File: src/rtl/tpc_pattern_source_if.sv
// PIO, fpc0 and tpc0 signal bundle for tpc_pattern_source.
// master drives PIO/fpc/tpc_ready; slave is the pattern source.
interface tpc_pattern_source_if;
    logic        pio_write_valid;
    logic [12:0] pio_address;
    logic [63:0] pio_write_data;
    logic [63:0] fpc_data;
    logic        fpc_empty;
    logic        fpc_read;
    logic [63:0] tpc_data;
    logic        tpc_write;
    logic        tpc_ready;

    modport master (
        output pio_write_valid, pio_address, pio_write_data,
        output fpc_data, fpc_empty, tpc_ready,
        input  fpc_read, tpc_data, tpc_write
    );

    modport slave (
        input  pio_write_valid, pio_address, pio_write_data,
        input  fpc_data, fpc_empty, tpc_ready,
        output fpc_read, tpc_data, tpc_write
    );
endinterface

File: src/rtl/tpc_pattern_source.sv
// Counter / LFSR / fpc0-loopback source for the tpc0 write port.
// Optional loopback sequence checker: TPC_PATTERN_SOURCE_ERRCHK_EN.
module tpc_pattern_source #(
    parameter int ADDR_BASE = 16,
    parameter int CNT_W     = 32
) (
    input  logic                 clock,
    input  logic                 reset,
    tpc_pattern_source_if.slave  bus,
    output logic                 busy,
    output logic                 done,
    output logic [CNT_W-1:0]     words_sent
`ifdef TPC_PATTERN_SOURCE_ERRCHK_EN
    ,
    output logic [31:0]          err_count
`endif
);

    typedef enum logic [1:0] {IDLE, RUN, DONE} state_t;

    localparam logic [12:0] A_CTRL  = 13'(ADDR_BASE);
    localparam logic [12:0] A_COUNT = 13'(ADDR_BASE + 1);
    localparam logic [12:0] A_SEED  = 13'(ADDR_BASE + 2);

    state_t state, state_n;

    logic [1:0]       mode_q, run_mode;
    logic [CNT_W-1:0] count_q, run_count;
    logic [63:0]      seed_q, gen, gen_next;
    logic             wr_ctrl, wr_count, wr_seed;
    logic             start_req, stop_req, start;
    logic             lb, issue, last;

    assign wr_ctrl  = bus.pio_write_valid && (bus.pio_address == A_CTRL);
    assign wr_count = bus.pio_write_valid && (bus.pio_address == A_COUNT);
    assign wr_seed  = bus.pio_write_valid && (bus.pio_address == A_SEED);

    // stop wins over a simultaneous start
    assign start_req = wr_ctrl && bus.pio_write_data[8] && !bus.pio_write_data[9];
    assign stop_req  = wr_ctrl && bus.pio_write_data[9];
    assign start     = start_req && (state == IDLE);

    assign lb    = (run_mode == 2'd2);
    assign issue = (state == RUN) && bus.tpc_ready && (!lb || !bus.fpc_empty);
    assign last  = (run_count != '0) && ((words_sent + CNT_W'(1)) == run_count);

    assign bus.fpc_read = issue && lb;

    assign gen_next = (run_mode == 2'd1)
                    ? {gen[62:0], gen[63] ^ gen[62] ^ gen[60] ^ gen[59]}
                    : gen + 64'd1;

    assign busy = (state == RUN);
    assign done = (state == DONE);

    always_ff @(posedge clock) begin
        if (reset) state <= IDLE;
        else       state <= state_n;
    end

    always_comb begin
        state_n = state;
        unique case (state)
            IDLE:    if (start) state_n = RUN;
            RUN:     if (stop_req || (issue && last)) state_n = DONE;
            DONE:    state_n = IDLE;
            default: state_n = IDLE;
        endcase
    end

    always_ff @(posedge clock) begin
        if (reset) begin
            mode_q        <= '0;
            count_q       <= '0;
            seed_q        <= '0;
            run_mode      <= '0;
            run_count     <= '0;
            gen           <= '0;
            words_sent    <= '0;
            bus.tpc_data  <= '0;
            bus.tpc_write <= 1'b0;
        end else begin
            if (wr_ctrl)  mode_q  <= bus.pio_write_data[1:0];
            if (wr_count) count_q <= bus.pio_write_data[CNT_W-1:0];
            if (wr_seed)  seed_q  <= bus.pio_write_data;
            bus.tpc_write <= issue;
            if (start) begin
                run_mode   <= bus.pio_write_data[1:0];
                run_count  <= count_q;
                words_sent <= '0;
                // an all-zero LFSR would lock up
                if (bus.pio_write_data[1:0] == 2'd1 && seed_q == '0)
                    gen <= 64'd1;
                else
                    gen <= seed_q;
            end else if (issue) begin
                bus.tpc_data <= lb ? bus.fpc_data : gen;
                if (!lb) gen <= gen_next;
                if (words_sent != '1) words_sent <= words_sent + CNT_W'(1);
            end
        end
    end

`ifdef TPC_PATTERN_SOURCE_ERRCHK_EN
    logic        have_first;
    logic [63:0] prev_word;

    always_ff @(posedge clock) begin
        if (reset) begin
            err_count  <= '0;
            have_first <= 1'b0;
            prev_word  <= '0;
        end else if (start) begin
            err_count  <= '0;
            have_first <= 1'b0;
        end else if (bus.fpc_read) begin
            have_first <= 1'b1;
            prev_word  <= bus.fpc_data;
            if (have_first && bus.fpc_data != prev_word + 64'd1
                && err_count != 32'hFFFF_FFFF)
                err_count <= err_count + 32'd1;
        end
    end
`endif

endmodule

File: src/flat_wrapper.sv
// flat-port wrapper written by rule: the top's interface ports become plain ports
module tpc_pattern_source_flat 
#(
    parameter int ADDR_BASE = 16,
    parameter int CNT_W     = 32
)
  (clock, reset, busy, done, words_sent, bus_pio_write_valid, bus_pio_address, bus_pio_write_data, bus_fpc_data, bus_fpc_empty, bus_tpc_ready, bus_fpc_read, bus_tpc_data, bus_tpc_write);
  tpc_pattern_source_if bus_i ();
  input  logic clock;
  input  logic reset;
  output logic busy;
  output logic done;
  output logic [CNT_W-1:0] words_sent;
  input wire logic [$bits(bus_i.pio_write_valid)-1:0] bus_pio_write_valid;
  input wire logic [$bits(bus_i.pio_address)-1:0] bus_pio_address;
  input wire logic [$bits(bus_i.pio_write_data)-1:0] bus_pio_write_data;
  input wire logic [$bits(bus_i.fpc_data)-1:0] bus_fpc_data;
  input wire logic [$bits(bus_i.fpc_empty)-1:0] bus_fpc_empty;
  input wire logic [$bits(bus_i.tpc_ready)-1:0] bus_tpc_ready;
  output wire logic [$bits(bus_i.fpc_read)-1:0] bus_fpc_read;
  output wire logic [$bits(bus_i.tpc_data)-1:0] bus_tpc_data;
  output wire logic [$bits(bus_i.tpc_write)-1:0] bus_tpc_write;
  assign bus_i.pio_write_valid = bus_pio_write_valid;
  assign bus_i.pio_address = bus_pio_address;
  assign bus_i.pio_write_data = bus_pio_write_data;
  assign bus_i.fpc_data = bus_fpc_data;
  assign bus_i.fpc_empty = bus_fpc_empty;
  assign bus_i.tpc_ready = bus_tpc_ready;
  assign bus_fpc_read = bus_i.fpc_read;
  assign bus_tpc_data = bus_i.tpc_data;
  assign bus_tpc_write = bus_i.tpc_write;
  tpc_pattern_source #(.ADDR_BASE(ADDR_BASE), .CNT_W(CNT_W)) u_core (.clock(clock), .reset(reset), .bus(bus_i), .busy(busy), .done(done), .words_sent(words_sent));
endmodule
File: config.mk
export PLATFORM = asap7
export DESIGN_NAME = tpc_pattern_source_flat
export DESIGN_NICKNAME = d
export VERILOG_FILES = /design/src/rtl/tpc_pattern_source_if.sv /design/src/rtl/tpc_pattern_source.sv /design/src/flat_wrapper.sv
export SDC_FILE = /design/constraint.sdc
export NUM_CORES = 1
export LEC_CHECK = 0
export ABC_AREA = 1
export BUFFER_PORTS_ARGS = -buffer_cell BUFx2_ASAP7_75t_R
export CORE_ASPECT_RATIO = 1.2
export CORE_MARGIN = 1
export CORE_UTILIZATION = 25
export CORNER = WC
export DETAILED_ROUTE_END_ITERATION = 16
export PLACE_DENSITY = 0.41
export REMOVE_ABC_BUFFERS = 1
export SLEW_MARGIN = 25
export SYNTH_ARGS = -nofsm -noshare
export SYNTH_HDL_FRONTEND = slang
export SYNTH_SLANG_ARGS = --single-unit
File: constraint.sdc
# times in ps, capacitances in fF
create_clock -name clock -period 785 [get_ports clock]
set_clock_uncertainty 10 [all_clocks]
set_input_delay 39.25 -clock clock [delete_from_list [all_inputs] [get_ports clock]]
set_output_delay 39.25 -clock clock [all_outputs]
set_load 2 [all_outputs]
==> metrics.txt, run 1 <==
# TYPE chip_impl_metric gauge
chip_impl_metric{name="final_layout_size_suffix_gt1_share",unit="%"} 38.5
chip_impl_metric{name="routed_wire_length_per_instance",unit="µm"} 2.69
chip_impl_metric{name="p_total",unit="µW"} 706
chip_impl_metric{name="hold_path_depth",unit=""} 4
chip_impl_metric{name="grt_start_max_net_pins",unit=""} 72
chip_impl_metric{name="cts_sinks",unit=""} 293
chip_impl_metric{name="design_area",unit="µm²"} 307
chip_impl_metric{name="worst_hold_slack",unit="ps"} 6.94
chip_impl_metric{name="post-synth-top-area-fraction",unit="%"} 32.1
chip_impl_metric{name="powerDensity",unit="nW/µm²"} 2300
chip_impl_info{name="critical_path.cell_chain",value="NOR2x2 -> NAND2x2 -> NOR2x2 -> NAND2x2 -> NOR2x2 -> NAND3x2 -> AND2x4 -> INVx2 -> OR3x1 -> OA211x2"} 1
chip_impl_metric{name="post_synth_instance_area",unit="µm²"} 266
chip_impl_info{name="worstHoldEndpoint",value="u_core.seed_q[5]"} 1
chip_impl_metric{name="drcViolationCount",unit=""} 0
chip_impl_metric{name="gp_congestion",unit=""} 0.552
chip_impl_metric{name="area_growth_syn_to_layout",unit="%"} 15.4
chip_impl_metric{name="vias",unit=""} 20600
chip_impl_metric{name="num-nets-final",unit=""} 2725
chip_impl_metric{name="place_area",unit="µm²"} 278
chip_impl_metric{name="postRouteWirelength",unit="µm"} 7860
chip_impl_metric{name="wire_length_of_the_first_global_routing_pass",unit="µm"} 11600
chip_impl_metric{name="postLayoutCoreUtil",unit="%"} 29.0
chip_impl_metric{name="vdd.ir_drop.worst",unit="V"} 0.00163
chip_impl_metric{name="relSlewSlack",unit="%"} 30.9
chip_impl_metric{name="hold_viol",unit=""} 0
chip_impl_metric{name="dpl.hpwl",unit="µm"} 5770
chip_impl_info{name="ys.flop_type",value="DFFHQNx1_ASAP7_75t_R"} 1
chip_impl_metric{name="finalCritPeriodShare",unit="%"} 89.3
chip_impl_info{name="timing.setup.critical_path_class",value="reg2reg"} 1
chip_impl_metric{name="critical_path_peak_fanout",unit=""} 21
chip_impl_metric{name="finalSetupTns",unit="ps"} 0
chip_impl_metric{name="synthesis.area_per_instance",unit="µm²"} 0.117
chip_impl_metric{name="drv_slew",unit=""} 0
chip_impl_metric{name="cts.reportedPaths.clkPinSlew",unit="ps"} 25
chip_impl_metric{name="r2r_slack",unit="ps"} 84
chip_impl_metric{name="synth.distinct_cells",unit=""} 38
chip_impl_info{name="crit-reg2reg-launch",value="u_core.words_sent[1]"} 1
chip_impl_metric{name="global_route.usage.total",unit="%"} 7.71
chip_impl_metric{name="clkLatencyLatePin",unit="ps"} 134
chip_impl_metric{name="vert_die_dim",unit="µm"} 37.7
chip_impl_metric{name="die_width",unit="µm"} 31.8
chip_impl_info{name="kind_of_launch_point_of_the_worst_setup_path",value="register"} 1
chip_impl_info{name="grt_setup_unrepaired",value="no"} 1
chip_impl_info{name="r2r-end",value="u_core.words_sent[27]"} 1
chip_impl_info{name="min_path_type",value="in2reg"} 1
chip_impl_metric{name="max-clock-path-buffers",unit=""} 3
chip_impl_metric{name="cp_data_arrival_time",unit="ps"} 808
chip_impl_info{name="cp-end-kind",value="register"} 1
chip_impl_metric{name="antenna_violating_nets_post_route",unit=""} 0
chip_impl_metric{name="postSynthCellCount",unit=""} 2274
chip_impl_metric{name="drt_first_pass_iters",unit=""} 5
chip_impl_info{name="clock_tree_root_driver_cell",value="BUFx8_ASAP7_75t_R"} 1
chip_impl_info{name="status",value="finished, final reports clean"} 1
chip_impl_info{name="path_common_cell",value="NOR2x2_ASAP7_75t_R"} 1
chip_impl_metric{name="floorplan.initialDensity",unit="%"} 25.1
chip_impl_metric{name="place.port_buffers",unit=""} 245
chip_impl_metric{name="diodes",unit=""} 0
chip_impl_metric{name="core_region_area",unit="µm²"} 1060
chip_impl_metric{name="cts_inserted_buffers",unit=""} 20
chip_impl_metric{name="worst_path_largest_cell_delay",unit="ps"} 125
chip_impl_info{name="ys_top_cells_by_area",value="DFFHQNx1_ASAP7_75t_R (32%), BUFx2_ASAP7_75t_R (7.1%), OA21x2_ASAP7_75t_R (6.7%)"} 1
chip_impl_info{name="tritoncts",value="done"} 1
chip_impl_metric{name="via_count_of_the_first_global_routing_pass",unit=""} 19400
chip_impl_info{name="cpMaxStageDelayCell",value="DFFHQNx1_ASAP7_75t_R"} 1
chip_impl_metric{name="grt-ovfl-total",unit=""} 0
chip_impl_metric{name="reg2regPathDepth",unit=""} 10
chip_impl_metric{name="die_area",unit="µm²"} 1200
chip_impl_metric{name="max-cap-violations",unit=""} 0
chip_impl_metric{name="h-tree-depth",unit=""} 1
chip_impl_metric{name="required",unit="ps"} 892
chip_impl_metric{name="period_needed",unit="ps"} 701
chip_impl_metric{name="std_cell_rows",unit=""} 132
chip_impl_info{name="hold_start",value="bus_pio_write_data[5]"} 1
chip_impl_metric{name="setup-violations-final",unit=""} 0
chip_impl_metric{name="postSynth.asyncResetShare",unit="%"} 0
chip_impl_metric{name="max_freq",unit="GHz"} 1.43
chip_impl_metric{name="synth_seq_cells",unit=""} 293
chip_impl_metric{name="top_level_ports",unit=""} 246
chip_impl_metric{name="tightest_slew",unit="ps"} 221
chip_impl_metric{name="routed_via_density",unit=""} 7.06
chip_impl_metric{name="p_leak",unit="nW"} 4380
chip_impl_info{name="largest_area_contributor_in_the_netlist",value="DFFHQNx1_ASAP7_75t_R"} 1
chip_impl_metric{name="ys_seq_area_share",unit="%"} 32.1
chip_impl_metric{name="synth_warnings",unit=""} 1
chip_impl_metric{name="detailedRoute.firstIterationViolations",unit=""} 411
==> cell families after synthesis <==
family / synth area share (%)
AOI/OAI and AO/OA: 30.4
and+or+nand+nor: 21.4
buffers and inverters: 12.5
xor gates and xnor gates: 3.63
DFF: 32.1
==> power by group <==
part | switching (mW) | leakage (nW) | internal (mW) | total (mW)
logic | 0.0167 | 3460 | 0.0212 | 0.0413
registers | 0.0000104 | 733 | 0.348 | 0.349
clock network | 0.142 | 186 | 0.173 | 0.315
total | 0.159 | 4380 | 0.543 | 0.706
==> registers in the layout, summed over array words and instances (netlist names), 2 cells and up <==
| register | flops |
|---|---|
| u_core.state | 2 |
| u_core.bus.tpc_data | 64 |
| u_core.gen | 64 |
| u_core.run_mode | 2 |
| u_core.count_q | 32 |
| u_core.seed_q | 64 |
| u_core.run_count | 32 |
| u_core.words_sent | 32 |
==> placed cells by master, fill, tap and decap left out, types with 4 or more instances in the layout <==
master | netlist | layout
BUFx3_ASAP7_75t_R | 2 | 10
AOI22x1_ASAP7_75t_R | 58 | 58
INVx2_ASAP7_75t_R | 3 | 5
BUFx6f_ASAP7_75t_R | 4 | 9
BUFx16f_ASAP7_75t_R | 0 | 18
AO32x1_ASAP7_75t_R | 4 | 4
OR3x1_ASAP7_75t_R | 78 | 78
AND3x1_ASAP7_75t_R | 118 | 118
INVx3_ASAP7_75t_R | 1 | 9
AND4x1_ASAP7_75t_R | 22 | 22
OR5x1_ASAP7_75t_R | 4 | 4
DFFHQNx1_ASAP7_75t_R | 293 | 292
XOR2x2_ASAP7_75t_R | 55 | 55
NOR3x1_ASAP7_75t_R | 12 | 12
AND5x1_ASAP7_75t_R | 4 | 4
AO21x1_ASAP7_75t_R | 197 | 197
OR4x1_ASAP7_75t_R | 10 | 10
OA211x2_ASAP7_75t_R | 122 | 122
NAND2x1_ASAP7_75t_R | 165 | 165
XNOR2x2_ASAP7_75t_R | 4 | 4
AND2x2_ASAP7_75t_R | 37 | 37
NAND3x1_ASAP7_75t_R | 27 | 27
INVx1_ASAP7_75t_R | 303 | 296
BUFx2_ASAP7_75t_R | 259 | 519
NOR2x1_ASAP7_75t_R | 117 | 117
OAI21x1_ASAP7_75t_R | 58 | 58
OA21x2_ASAP7_75t_R | 175 | 175
AOI21x1_ASAP7_75t_R | 126 | 126
BUFx5_ASAP7_75t_R | 0 | 9
==> cells in the mapped netlist (3+ instances only) <==
cell	n
OR4x1_ASAP7_75t_R	10
NOR3x1_ASAP7_75t_R	12
AND2x2_ASAP7_75t_R	37
INVx2_ASAP7_75t_R	3
NOR2x2_ASAP7_75t_R	3
OA21x2_ASAP7_75t_R	175
AND3x1_ASAP7_75t_R	118
NOR2x1_ASAP7_75t_R	117
AOI22x1_ASAP7_75t_R	58
INVx1_ASAP7_75t_R	303
AND5x1_ASAP7_75t_R	4
XOR2x2_ASAP7_75t_R	55
AO21x1_ASAP7_75t_R	197
AND4x1_ASAP7_75t_R	22
OR3x1_ASAP7_75t_R	78
BUFx6f_ASAP7_75t_R	4
OR5x1_ASAP7_75t_R	4
AO32x1_ASAP7_75t_R	4
BUFx2_ASAP7_75t_R	259
NAND2x1_ASAP7_75t_R	165
NAND3x1_ASAP7_75t_R	27
OA211x2_ASAP7_75t_R	122
XNOR2x2_ASAP7_75t_R	4
DFFHQNx1_ASAP7_75t_R	293
AOI21x1_ASAP7_75t_R	126
OAI21x1_ASAP7_75t_R	58
==> worst max-delay path: cells and delay by family, from the launching register on <==
family / cells / cell delay [ps]
flops: 1 / 125
buf+inv: 1 / 57
compound gates: 1 / 54
simple gates: 8 / 425
==> through the flow <==
step / instances / setup slack [ps]
floorplan: 2008 / -812
CTS: 2915 / 78.5
global route: 2924 / 46.5
global placement: 2621 / 106
detailed placement: 2621 / 92.7
finish: 2924 / 83.7
==> area by class of cell <==
class / instances / area [µm²]
fillers: 5044 / 752
multi-input cells: 1408 / 147
flip-flops and latches: 293 / 85.5
repair buffers: 549 / 41.7
inverters: 307 / 13.7
well taps: 331 / 9.65
clock buffers: 27 / 7.92
clock inverters: 9 / 1.28
==> worst max path at each step <==
| stage | cells past startpoint | slack [ps] | end | startpoint |
|---|---|---|---|---|
| 2_1_floorplan | 7 | -812 | u_core.gen[2] | u_core.run_mode[1] |
| 3_3_place_gp | 10 | 106 | u_core.words_sent[27] | u_core.words_sent[1] |
| 3_5_place_dp | 10 | 93 | u_core.words_sent[27] | u_core.words_sent[1] |
| 4_1_cts | 10 | 78 | u_core.words_sent[27] | u_core.words_sent[1] |
| 5_1_grt | 10 | 46 | u_core.words_sent[27] | u_core.words_sent[1] |
| 6_report | 10 | 84 | u_core.words_sent[27] | u_core.words_sent[1] |
==> repair_timing <==
item | CTS | global route
hold buffers | 258 | 5
setup buffers | 0 | 0
endpoints found under the hold margin | 194 | 6
gates resized for setup | 0 | 0
==> per-layer routing <==
| metal | vias up | track usage (%) | wire (µm) |
|---|---|---|---|
| M1 | 8133 | - | - |
| M7 | - | 0 | 0 |
| M5 | 2 | 1.61 | 209 |
| M4 | 167 | 1.38 | 433 |
| M3 | 788 | 16.4 | 3940 |
| M2 | 11500 | 17.8 | 3270 |
| M6 | 0 | 0 | 0 |
No activity file was read; power rests on OpenSTA's default activity.
==> run 2: changes to the inputs <==
- MAX_ROUTING_LAYER: unset -> M5
==> run 2 against run 1 <==
Sequential power about the same. Clock power about the same. Register-to-register slack worse by 47 ps. Cell count down 0.41%.
==> metrics.txt, run 2 (same netlist as run 1, synthesis figures left out) <==
# TYPE chip_impl_metric gauge
chip_impl_metric{name="place.port_buffers",unit=""} 245
chip_impl_metric{name="cts.reportedPaths.clkPinSlew",unit="ps"} 27
chip_impl_metric{name="max_freq",unit="GHz"} 1.34
chip_impl_info{name="hold_start",value="bus_fpc_data[29]"} 1
chip_impl_info{name="endpoint",value="u_core.words_sent[27]"} 1
chip_impl_metric{name="cts_resized",unit=""} 0
chip_impl_metric{name="h-tree-depth",unit=""} 1
chip_impl_metric{name="max-cap-violations",unit=""} 0
chip_impl_metric{name="reg2regPathDepth",unit=""} 10
chip_impl_info{name="grt_setup_unrepaired",value="no"} 1
chip_impl_metric{name="vdd.ir_drop.worst",unit="V"} 0.00121
chip_impl_info{name="cp-end-kind",value="register"} 1
chip_impl_metric{name="num-nets-final",unit=""} 2714
chip_impl_metric{name="max-clock-path-buffers",unit=""} 3
chip_impl_metric{name="layout_setup_ws",unit="ps"} 36.2
chip_impl_info{name="biggestRegsByFlops",value="u_core.bus.tpc_data: 64 flops, u_core.gen: 64 flops, u_core.seed_q: 64 flops"} 1
chip_impl_metric{name="worst_hold_slack",unit="ps"} 5.82
chip_impl_metric{name="vias",unit=""} 20600
chip_impl_metric{name="cts_sinks",unit=""} 293
chip_impl_metric{name="wire_length_of_the_first_global_routing_pass",unit="µm"} 11600
chip_impl_metric{name="detailedRoute.firstIterationViolations",unit=""} 379
chip_impl_metric{name="period_needed",unit="ps"} 749
chip_impl_metric{name="r2r_slack",unit="ps"} 36
chip_impl_metric{name="drt_first_pass_iters",unit=""} 4
chip_impl_metric{name="tightest_slew",unit="ps"} 233
chip_impl_info{name="r2r-end",value="u_core.words_sent[27]"} 1
chip_impl_info{name="layout_commonest_cell",value="BUFx2_ASAP7_75t_R"} 1
chip_impl_metric{name="dpl.hpwl",unit="µm"} 5690
chip_impl_metric{name="critical_path_peak_fanout",unit=""} 28
chip_impl_metric{name="drcViolationCount",unit=""} 0
chip_impl_metric{name="finalCritPeriodShare",unit="%"} 95.4
chip_impl_metric{name="core_region_area",unit="µm²"} 1060
chip_impl_metric{name="global_route.usage.total",unit="%"} 10.0
chip_impl_info{name="status",value="finished, final reports clean"} 1
chip_impl_metric{name="area_growth_syn_to_layout",unit="%"} 14.7
chip_impl_metric{name="setup-violations-final",unit=""} 0
chip_impl_metric{name="relSlewSlack",unit="%"} 27.2
chip_impl_metric{name="m3_wl",unit="µm"} 3920
chip_impl_info{name="kind_of_launch_point_of_the_worst_setup_path",value="register"} 1
chip_impl_metric{name="cts_inserted_buffers",unit=""} 21
chip_impl_metric{name="p_leak",unit="nW"} 4340
chip_impl_metric{name="required",unit="ps"} 894
chip_impl_metric{name="die_width",unit="µm"} 31.8
chip_impl_info{name="crit_start",value="u_core.words_sent[1]"} 1
chip_impl_metric{name="vert_die_dim",unit="µm"} 37.7
chip_impl_metric{name="via_count_of_the_first_global_routing_pass",unit=""} 19500
chip_impl_metric{name="wl_m4",unit="µm"} 380
chip_impl_info{name="timing.setup.critical_path_class",value="reg2reg"} 1
chip_impl_info{name="tritoncts",value="done"} 1
chip_impl_metric{name="drv_slew",unit=""} 0
chip_impl_metric{name="gp_congestion",unit=""} 0.605
chip_impl_info{name="min_path_type",value="in2reg"} 1
chip_impl_info{name="clock_tree_root_driver_cell",value="BUFx8_ASAP7_75t_R"} 1
chip_impl_metric{name="grt_start_max_net_pins",unit=""} 81
chip_impl_metric{name="clkLatencyLatePin",unit="ps"} 134
chip_impl_metric{name="routed_via_density",unit=""} 7.07
chip_impl_metric{name="postLayoutCoreUtil",unit="%"} 28.8
chip_impl_metric{name="final_layout_size_suffix_gt1_share",unit="%"} 38.2
chip_impl_metric{name="pre_cts_slack",unit="ps"} 47.3
chip_impl_metric{name="std_cell_rows",unit=""} 132
chip_impl_metric{name="hold_viol",unit=""} 0
chip_impl_metric{name="floorplan.initialDensity",unit="%"} 25.1
chip_impl_info{name="crit-reg2reg-launch",value="u_core.words_sent[1]"} 1
chip_impl_metric{name="top_level_ports",unit=""} 246
chip_impl_info{name="most-common-layout-cells",value="BUFx2_ASAP7_75t_R (512), INVx1_ASAP7_75t_R (296), DFFHQNx1_ASAP7_75t_R (292)"} 1
chip_impl_metric{name="hold_path_depth",unit=""} 5
chip_impl_metric{name="powerDensity",unit="nW/µm²"} 2300
chip_impl_metric{name="grt-ovfl-total",unit=""} 0
chip_impl_metric{name="routedLengthm2",unit="µm"} 3320
chip_impl_metric{name="finalSetupTns",unit="ps"} 0
chip_impl_metric{name="antenna_violating_nets_post_route",unit=""} 0
chip_impl_info{name="maxUsedRoutingLayer",value="M5"} 1
chip_impl_metric{name="routed_wire_length_per_instance",unit="µm"} 2.70
chip_impl_metric{name="postRouteWirelength",unit="µm"} 7860
chip_impl_metric{name="die_area",unit="µm²"} 1200
chip_impl_metric{name="diodes",unit=""} 0
chip_impl_metric{name="cp_data_arrival_time",unit="ps"} 857
-- run 2: metrics by stage --
step | std cells | area, µm² | power, mW
floorplan | 2008 | 246 | 0.368
global placement | 2618 | 277 | 0.386
detailed placement | 2618 | 277 | 0.386
CTS | 2906 | 305 | 0.709
global route | 2912 | 305 | 0.722
finish | 2912 | 305 | 0.702
-- run 2: report_power, final --
part           leakage [nW]  total [mW]  internal, mW  switching, mW
Clock                   184       0.313         0.163          0.149
Sequential              733       0.349         0.348      0.0000104
Combinational          3420      0.0407        0.0206         0.0167
Total                  4340       0.702         0.532          0.166
-- run 2: critical path, cell delays in order, from the launching register on --
cell	delay [ps]
DFFHQNx1_ASAP7_75t_R	127
NOR2x2_ASAP7_75t_R	61
NAND2x2_ASAP7_75t_R	53
NOR2x2_ASAP7_75t_R	60
NAND2x2_ASAP7_75t_R	58
NOR2x2_ASAP7_75t_R	48
NAND3x2_ASAP7_75t_R	35
AND2x4_ASAP7_75t_R	68
INVx2_ASAP7_75t_R	80
OR3x1_ASAP7_75t_R	61
OA211x2_ASAP7_75t_R	53
-- run 2: layout make-up --
| class | instances | area, µm² |
|---|---|---|
| clock inverters | 13 | 1.66 |
| well taps | 331 | 9.65 |
| fillers | 5049 | 754 |
| clock buffers | 23 | 7.17 |
| multi-input cells | 1408 | 147 |
| inverters | 307 | 13.7 |
| repair buffers | 537 | 40.2 |
| flip-flops and latches | 293 | 85.5 |
-- run 2: per-layer routing --
metal / GRT usage (%) / up-vias
M1: - / 8111
M2: 18.1 / 11500
M3: 16.3 / 822
M4: 1.17 / 177
M5: 1.72 / 0
M6: - / 0
M7: - / -
-- run 2: how the worst min path moves through the flow --
| stage | slack (ps) | to |
|---|---|---|
| after detailed placement | 71 | u_core.run_count[2] |
| final | 6 | u_core.bus.tpc_data[29] |
| after global placement | 71 | u_core.run_count[7] |
| after global routing | 0.06 | u_core.bus.tpc_data[29] |
| after CTS | 0.009 | u_core.bus.tpc_data[11] |
| after floorplan | 21 | u_core.gen[10] |
-- run 2: repair_timing --
item | CTS | global route
hold endpoints to repair | 172 | 6
hold buffers | 252 | 6
endpoints found under the setup margin | 0 | 0
setup buffers | 0 | 0
